### config.mk
export PLATFORM = asap7
export DESIGN_NAME = video_out_pipe
export DESIGN_NICKNAME = d
export VERILOG_FILES = /design/src/rtl/video_pkg.sv /design/src/rtl/video_out_pipe_delay_line.sv /design/src/rtl/video_out_pipe.sv
export SDC_FILE = /design/constraint.sdc
export NUM_CORES = 1
export LEC_CHECK = 0
export BUFFER_PORTS_ARGS = -buffer_cell BUFx2_ASAP7_75t_R
export CORE_ASPECT_RATIO = 1.4
export CORE_MARGIN = 1.2
export CORE_UTILIZATION = 33
export CORNER = TC
export DETAILED_ROUTE_END_ITERATION = 10
export MAX_ROUTING_LAYER = M5
export PLACE_DENSITY = 0.61
export SETUP_SLACK_MARGIN = 30.0
export SLEW_MARGIN = 20
export SYNTH_ARGS = -nofsm -noshare
export SYNTH_HDL_FRONTEND = slang
export SYNTH_HIERARCHICAL = 1
export SYNTH_MINIMUM_KEEP_SIZE = 0
export SYNTH_SLANG_ARGS = --single-unit
### constraint.sdc
# times in ps, capacitances in fF
create_clock -name clk_pix -period 320 [get_ports clk_pix]
set_input_delay 64 -clock clk_pix [delete_from_list [all_inputs] [get_ports clk_pix]]
set_output_delay 64 -clock clk_pix [all_outputs]
set_load 1 [all_outputs]
### src/rtl/video_pkg.sv
// Shared timing defaults, size helpers and colour-bar decode for the video output pipe.
package video_pkg;

  localparam int unsigned DEF_H_ACTIVE = 640;
  localparam int unsigned DEF_H_FP     = 16;
  localparam int unsigned DEF_H_SYNC   = 96;
  localparam int unsigned DEF_H_BP     = 48;
  localparam int unsigned DEF_V_ACTIVE = 480;
  localparam int unsigned DEF_V_FP     = 10;
  localparam int unsigned DEF_V_SYNC   = 2;
  localparam int unsigned DEF_V_BP     = 33;

  // Raw per-pixel timing flags carried alongside the coordinate
  typedef struct packed {
    logic active;
    logic hs;
    logic vs;
  } timing_t;

  // Total counts per line or per frame
  function automatic int unsigned span_total(input int unsigned act, input int unsigned fp,
                                             input int unsigned sync, input int unsigned bp);
    return act + fp + sync + bp;
  endfunction

  // Counter width able to hold 0..total-1
  function automatic int unsigned cnt_width(input int unsigned total);
    return (total <= 1) ? 1 : $clog2(total);
  endfunction

  // Bar 0..7 across the visible line; bit2=red, bit1=green, bit0=blue
  function automatic logic [2:0] bar_index(input int unsigned xv, input int unsigned h_active);
    return 3'((xv * 8) / h_active);
  endfunction

endpackage

### src/rtl/video_out_pipe_delay_line.sv
// Fixed-depth shift register with synchronous clear; depth 0 is a plain wire.
module delay_line
  import video_pkg::*;
#(
  parameter int unsigned WIDTH = 1,
  parameter int unsigned DEPTH = 1
) (
  input  logic             clk_pix,
  input  logic             rst_pix,
  input  logic [WIDTH-1:0] din,
  output logic [WIDTH-1:0] dout
);

  if (DEPTH == 0) begin : g_wire
    assign dout = din;
  end else begin : g_sr
    logic [WIDTH-1:0] sr [DEPTH];

    // Shift one stage per pixel clock, clear every stage on reset
    always_ff @(posedge clk_pix) begin
      if (rst_pix) begin
        for (int i = 0; i < int'(DEPTH); i++) sr[i] <= '0;
      end else begin
        sr[0] <= din;
        for (int i = 1; i < int'(DEPTH); i++) sr[i] <= sr[i-1];
      end
    end

    assign dout = sr[DEPTH-1];
  end

endmodule

### src/rtl/video_out_pipe.sv
// Display timing generator with sync/blank re-alignment to a latent colour source.
module video_out_pipe
  import video_pkg::*;
#(
  parameter int unsigned H_ACTIVE    = DEF_H_ACTIVE,
  parameter int unsigned H_FP        = DEF_H_FP,
  parameter int unsigned H_SYNC      = DEF_H_SYNC,
  parameter int unsigned H_BP        = DEF_H_BP,
  parameter int unsigned V_ACTIVE    = DEF_V_ACTIVE,
  parameter int unsigned V_FP        = DEF_V_FP,
  parameter int unsigned V_SYNC      = DEF_V_SYNC,
  parameter int unsigned V_BP        = DEF_V_BP,
  parameter int unsigned H_POL       = 0,
  parameter int unsigned V_POL       = 0,
  parameter int unsigned PIX_LATENCY = 2,
  parameter int unsigned COLOR_W     = 4,
  localparam int unsigned H_TOTAL    = span_total(H_ACTIVE, H_FP, H_SYNC, H_BP),
  localparam int unsigned V_TOTAL    = span_total(V_ACTIVE, V_FP, V_SYNC, V_BP),
  localparam int unsigned XW         = cnt_width(H_TOTAL),
  localparam int unsigned YW         = cnt_width(V_TOTAL)
) (
  input  logic               clk_pix,
  input  logic               rst_pix,
  input  logic               pattern_en,
  output logic [XW-1:0]      x,
  output logic [YW-1:0]      y,
  output logic               frame_start,
  output logic               line_start,
  input  logic [COLOR_W-1:0] r_in,
  input  logic [COLOR_W-1:0] g_in,
  input  logic [COLOR_W-1:0] b_in,
  output logic [COLOR_W-1:0] vga_r,
  output logic [COLOR_W-1:0] vga_g,
  output logic [COLOR_W-1:0] vga_b,
  output logic               vga_hsync,
  output logic               vga_vsync,
  output logic               vga_de
);

  localparam int unsigned DW     = XW + $bits(timing_t);
  localparam int unsigned HS_BEG = H_ACTIVE + H_FP;
  localparam int unsigned HS_END = H_ACTIVE + H_FP + H_SYNC;
  localparam int unsigned VS_BEG = V_ACTIVE + V_FP;
  localparam int unsigned VS_END = V_ACTIVE + V_FP + V_SYNC;
  localparam logic        HS_ON  = 1'(H_POL);
  localparam logic        VS_ON  = 1'(V_POL);

  timing_t           tim0;
  timing_t           tim_d;
  logic [XW-1:0]     x_d;
  logic [DW-1:0]     dl_in;
  logic [DW-1:0]     dl_out;
  logic [2:0]        bar;
  logic [COLOR_W-1:0] src_r;
  logic [COLOR_W-1:0] src_g;
  logic [COLOR_W-1:0] src_b;

  // Raster counters: x every clock, y on the x wrap
  always_ff @(posedge clk_pix) begin
    if (rst_pix) begin
      x <= '0;
      y <= '0;
    end else if (x == XW'(H_TOTAL - 1)) begin
      x <= '0;
      if (y == YW'(V_TOTAL - 1)) y <= '0;
      else                       y <= y + YW'(1);
    end else begin
      x <= x + XW'(1);
    end
  end

  assign frame_start = (x == '0) && (y == '0);
  assign line_start  = (x == '0);

  // Stage-0 timing decode from the counters
  always_comb begin
    tim0        = '0;
    tim0.active = (32'(x) < H_ACTIVE) && (32'(y) < V_ACTIVE);
    tim0.hs     = (32'(x) >= HS_BEG) && (32'(x) < HS_END);
    tim0.vs     = (32'(y) >= VS_BEG) && (32'(y) < VS_END);
  end

  assign dl_in = {x, tim0};

  delay_line #(
    .WIDTH(DW),
    .DEPTH(PIX_LATENCY)
  ) u_delay (
    .clk_pix(clk_pix),
    .rst_pix(rst_pix),
    .din    (dl_in),
    .dout   (dl_out)
  );

  assign {x_d, tim_d} = dl_out;

  // Colour source: external pixel or colour bar for the delayed x
  always_comb begin
    bar   = bar_index(32'(x_d), H_ACTIVE);
    src_r = r_in;
    src_g = g_in;
    src_b = b_in;
    if (pattern_en) begin
      src_r = {COLOR_W{bar[2]}};
      src_g = {COLOR_W{bar[1]}};
      src_b = {COLOR_W{bar[0]}};
    end
  end

  // Output register: syncs, data-enable and blanked colour
  always_ff @(posedge clk_pix) begin
    if (rst_pix) begin
      vga_de    <= 1'b0;
      vga_hsync <= ~HS_ON;
      vga_vsync <= ~VS_ON;
      vga_r     <= '0;
      vga_g     <= '0;
      vga_b     <= '0;
    end else begin
      vga_de    <= tim_d.active;
      vga_hsync <= tim_d.hs ? HS_ON : ~HS_ON;
      vga_vsync <= tim_d.vs ? VS_ON : ~VS_ON;
      vga_r     <= tim_d.active ? src_r : '0;
      vga_g     <= tim_d.active ? src_g : '0;
      vga_b     <= tim_d.active ? src_b : '0;
    end
  end

endmodule

After elaboration in Yosys (flattened, before gate mapping) --
Memories as Yosys holds them, arrays and structs flattened. Cells that the tools add are included.
Word-level totals: register bits after elaboration 35, bits in latches 0, RAM bits 26, ROM bits 0, logic and storage cells 42, memories kept 1
Operators by class: $add $sub $neg 2, multipliers 0, div/mod/pow operators 1, $lt $le $gt $ge 6, equal/unequal tests 2, shift operators 0, mux-type cells 11, bitwise operators 3, reductions and logical operators 8
Memories:
- u_delay.g_sr.sr | words 2, width 13, read ports 2, clocked after Yosys merged registers in 0, wr ports 2, RTL line video_out_pipe_delay_line.sv:17 | logic [WIDTH-1:0] sr [DEPTH];
Operator list (number):
- $div 13x10->32 const B | 1
- $mux 13 | 2
- $add 10x1->10 const B | 2
- $eq 10x10->1 const B | 2
- $logic_not 10->1 | 2
- $lt 10x10->1 const B | 2
- $lt 10x9->1 const B | 2
- $mux 4 | 3
- $ge 10x10->1 const B | 1
- $ge 10x9->1 const B | 1
- $mux 10 | 1
- $mux 1 | 5
- $logic_and 1x1->1 | 4
- $reduce_or 2->1 | 2
- $or 1x1->1 | 2
- $not 1->1 | 1

Depth between registers and ports, before layout --
depth after elaboration 3, mapped depth 7, mapped depth without buffers 5

By module --
Netlist, hierarchy kept.
By module, submodules not included:
- video_out_pipe | times used 1, cells each 236, area each 28.562 µm², seq. area each 10.206 µm²
- delay_line | times used 1, cells each 82, area each 12.612 µm², seq. area each 7.582 µm²

Worst setup path before layout --
Ideal clock, no wire load.
path kind register to register, from register x[4], to register y[7], setup time 20.6 ps, arrival time 280.2 ps, required time 299.4 ps, slack 19.2 ps, cell stages (with the launch flop) 7, buffers on the path 2, clock period less this slack 300.8 ps, cells stage by stage DFFHQNx1 > BUFx3 > OR5x1 > OR5x1 > BUFx6f > OR5x1 > OAI21x1
On the way: word-level cells in the longest chain between the ends 1
Ends and longest elaborated chain:
- start, declared | RTL line video_out_pipe.sv:25 | output logic [XW-1:0] x,
- start signal, assigned | RTL line video_out_pipe.sv:68 | x <= x + XW'(1);
- $eq 10x10->1 | RTL line video_out_pipe.sv:63 | end else if (x == XW'(H_TOTAL - 1)) begin
- end signal, assigned | RTL line video_out_pipe.sv:66 | else y <= y + YW'(1);
- end, declared | RTL line video_out_pipe.sv:26 | output logic [YW-1:0] y,
No other way between the ends. A chain may end at the register's enable or synchronous reset.

Worst setup path after layout --
from register x[1], to output frame_start
On the way: word-level cells in the longest chain between the ends 2
Ends and longest elaborated chain:
- $logic_not 10->1 | RTL line video_out_pipe.sv:72 | assign frame_start = (x == '0) && (y == '0);
- $logic_and 1x1->1 | RTL line video_out_pipe.sv:72
- end, declared | RTL line video_out_pipe.sv:27 | output logic frame_start,
No other way between the ends.

==> flow_metrics.env <==
export IMPL_worstReg2RegStart="x[3]"
export IMPL_grt_pass1_vias=2312
export IMPL_maxSlewViolCount=0
export IMPL_core_sq_um=111
export IMPL_cts_root_buf="BUFx4"
export IMPL_multi_input_area_sq_um=16.5
export IMPL_seqPwrFrac_pct=59.4
export IMPL_final_area_sq_um=44.0
export IMPL_syn_avg_cell_area_sq_um=0.127
export IMPL_maxCapViolCount=0
export IMPL_drc=0
export IMPL_start_util_pct=33.8
export IMPL_yosysWarnings=33
export IMPL_max_stage_delay_ps=59
export IMPL_gp_congestion=0.585
export IMPL_drtIter0Drc=95
export IMPL_path_class="register to primary output"
export IMPL_dp_hpwl_microns=513
export IMPL_fin_nets=352
export IMPL_clk_path_buf_depth=2
export IMPL_cts_tree="built"
export IMPL_cts_max_level=2
export IMPL_drt_pass1_iterations=3
export IMPL_area_growth_syn_to_layout_pct=17.6
export IMPL_drive_above_1_share_pct=39.1
export IMPL_max_freq_mhz=3100
export IMPL_crit_start="x[1]"
export IMPL_holdWs_ps=22.4
export IMPL_rsz0062_at_grt="true"
export IMPL_critPathBufInv=2
export IMPL_post_synth_instance_area_sq_um=37.4
export IMPL_placed_area_sq_um=41.5
export IMPL_syn_nets=309
export IMPL_clock_latency_ps=61
export IMPL_worst_slack_ps=-2.43
export IMPL_switching_power_uw=85.7
export IMPL_io_buffers=51
export IMPL_setup_viol=1
export IMPL_vias_per_cell=5.74
export IMPL_worst_setup_path_start_kind="register"
export IMPL_ant_nets=0
export IMPL_power_internal_uw=248
export IMPL_period_needed_ps=322
export IMPL_fin_crit_sh_pct=101
export IMPL_leakage_uw=0.0432
export IMPL_slew_headroom_pct=75.9
export IMPL_wirelength_microns=678
export IMPL_violations="setup timing"
export IMPL_numCtsBuffers=5
export IMPL_grt_pass1_wl_mm=1.09
export IMPL_ioPinCount=52
export IMPL_synth_cells=294
export IMPL_endpoint_kind="primary output"
export IMPL_outcome="finished with violations"
export IMPL_arrival_ps=258
export IMPL_n_fill_cell=563
export IMPL_ctsHoldBuffers=0
export IMPL_avgRoutedWirePerCell_microns=1.58
export IMPL_rows=46
export IMPL_grt_max_degree=20
export IMPL_hold_class="input port to register"
export IMPL_pwr_share_clk_pct=32.7
export IMPL_grt_remaining_overflow=0
export IMPL_dieArea_sq_um=171
export IMPL_n_antenna_cell=0
export IMPL_seqCellArea_sq_um=15.5
export IMPL_crit_top_cell="AND4x1"
export IMPL_die_x_microns=11.4
export IMPL_required_ps=256
export IMPL_track_usage_pct=6.28
export IMPL_path_clk_slew_ps=33
export IMPL_skew_ps=4.63
export IMPL_total_power_uw=333
export IMPL_clock_sinks=53
export IMPL_worst_slew_pin_slew_ps=77.2
export IMPL_crit_path_top_delay_cell="DFFHQNx1"
export IMPL_die_y_microns=15.0
export IMPL_p_comb_share_pct=7.9
export IMPL_cp_max_fo=2
export IMPL_ir_drop_mv=2.86
export IMPL_cp_cell_sequence="BUFx3 > AND4x1 > AND4x1 > AND4x1 > BUFx3"
export IMPL_hp_start="g_in[0]"
export IMPL_vias=2470
export IMPL_crit_family="simple AND/OR/NAND/NOR gates"
export IMPL_swShare_pct=25.7
export IMPL_power_per_cell_area_nw_per_um2=7570
export IMPL_pre_cts_slack_ps=28.9
export IMPL_hold_viol=0
## area by class of cell
cell class / count / area share (%)
Timing Repair Buffer: 72 / 13.3
Clock buffer: 5 / 1.16
Tap cell: 92 / 6.09
Multi-Input combinational cell: 152 / 37.6
Sequential cell: 53 / 35.2
Clock inverter: 3 / 1.32
Inverter: 53 / 5.40
## cell usage in the layout (no fill, tap or decap), types with 3 or more instances in the layout
cell type / n
INVx1: 52
BUFx2: 51
DFFHQNx1: 51
AND3x1: 19
BUFx3: 18
OR3x1: 13
NOR2x1: 13
AND4x1: 10
NAND2x1: 10
AND2x2: 10
AO21x1: 9
OA211x2: 8
OAI21x1: 7
OA31x2: 7
OR4x1: 6
AND2x4: 6
OR5x1: 5
OR2x2: 5
AND5x1: 5
OA21x2: 5
AO32x1: 5
BUFx4: 5
AO31x2: 3
## sequential cells by signal, summed over array words and instances, names as in the netlist
| name | count |
|---|---|
| x | 10 |
| y | 10 |
| vga_de | 1 |
| vga_hsync | 1 |
| vga_g | 4 |
| vga_r | 4 |
| vga_b | 4 |
| vga_vsync | 1 |
| u_delay/g_sr.sr | 18 |
## path summary, 6_finish.rpt
path,to,slack [ps],cells after the start
min reg2reg,u_delay/g_sr.sr[0][14],45,1
max reg2reg,y[1],36,7
max,frame_start,-2,5
min,vga_g[0],22,2
## metal layers
layer  global-route usage, %  vias up  wire [microns]  part of all wire (%)
M1                         -     1046               -                     -
M2                      10.0     1285             266                    39
M3                      10.1      117             343                    51
M4                      1.80       22              51                   7.5
M5                      1.41        0              16                   2.4
M6                         -        0               0                     0
M7                         -        -               0                     0
## timing repair
item | in CTS | in global routing
endpoints found under the setup margin | 5 | 5
pin swaps | 2 | 8
setup buffers | 8 | 4
gates cloned | 1 | 0
gates resized for setup | 6 | 4
## power by group through the flow
stage / combinational, uW / sequential [uW] / clock, uW
detailed placement: 23.4 / 207 / 0
finish: 26.4 / 198 / 109
global route: 28.0 / 198 / 117
floorplan: 16.2 / 207 / 0
global placement: 23.4 / 207 / 0
CTS: 24.5 / 198 / 111
## per-stage QoR
step	setup TNS, ps	util [%]	instances
finish	-2.43	39.8	430
global route	-9.55	39.8	430
CTS	-3.79	39.2	426
detailed placement	0	37.5	409
global placement	0	37.5	409
floorplan	0	-	294
(Power assumes the default switching activity.)
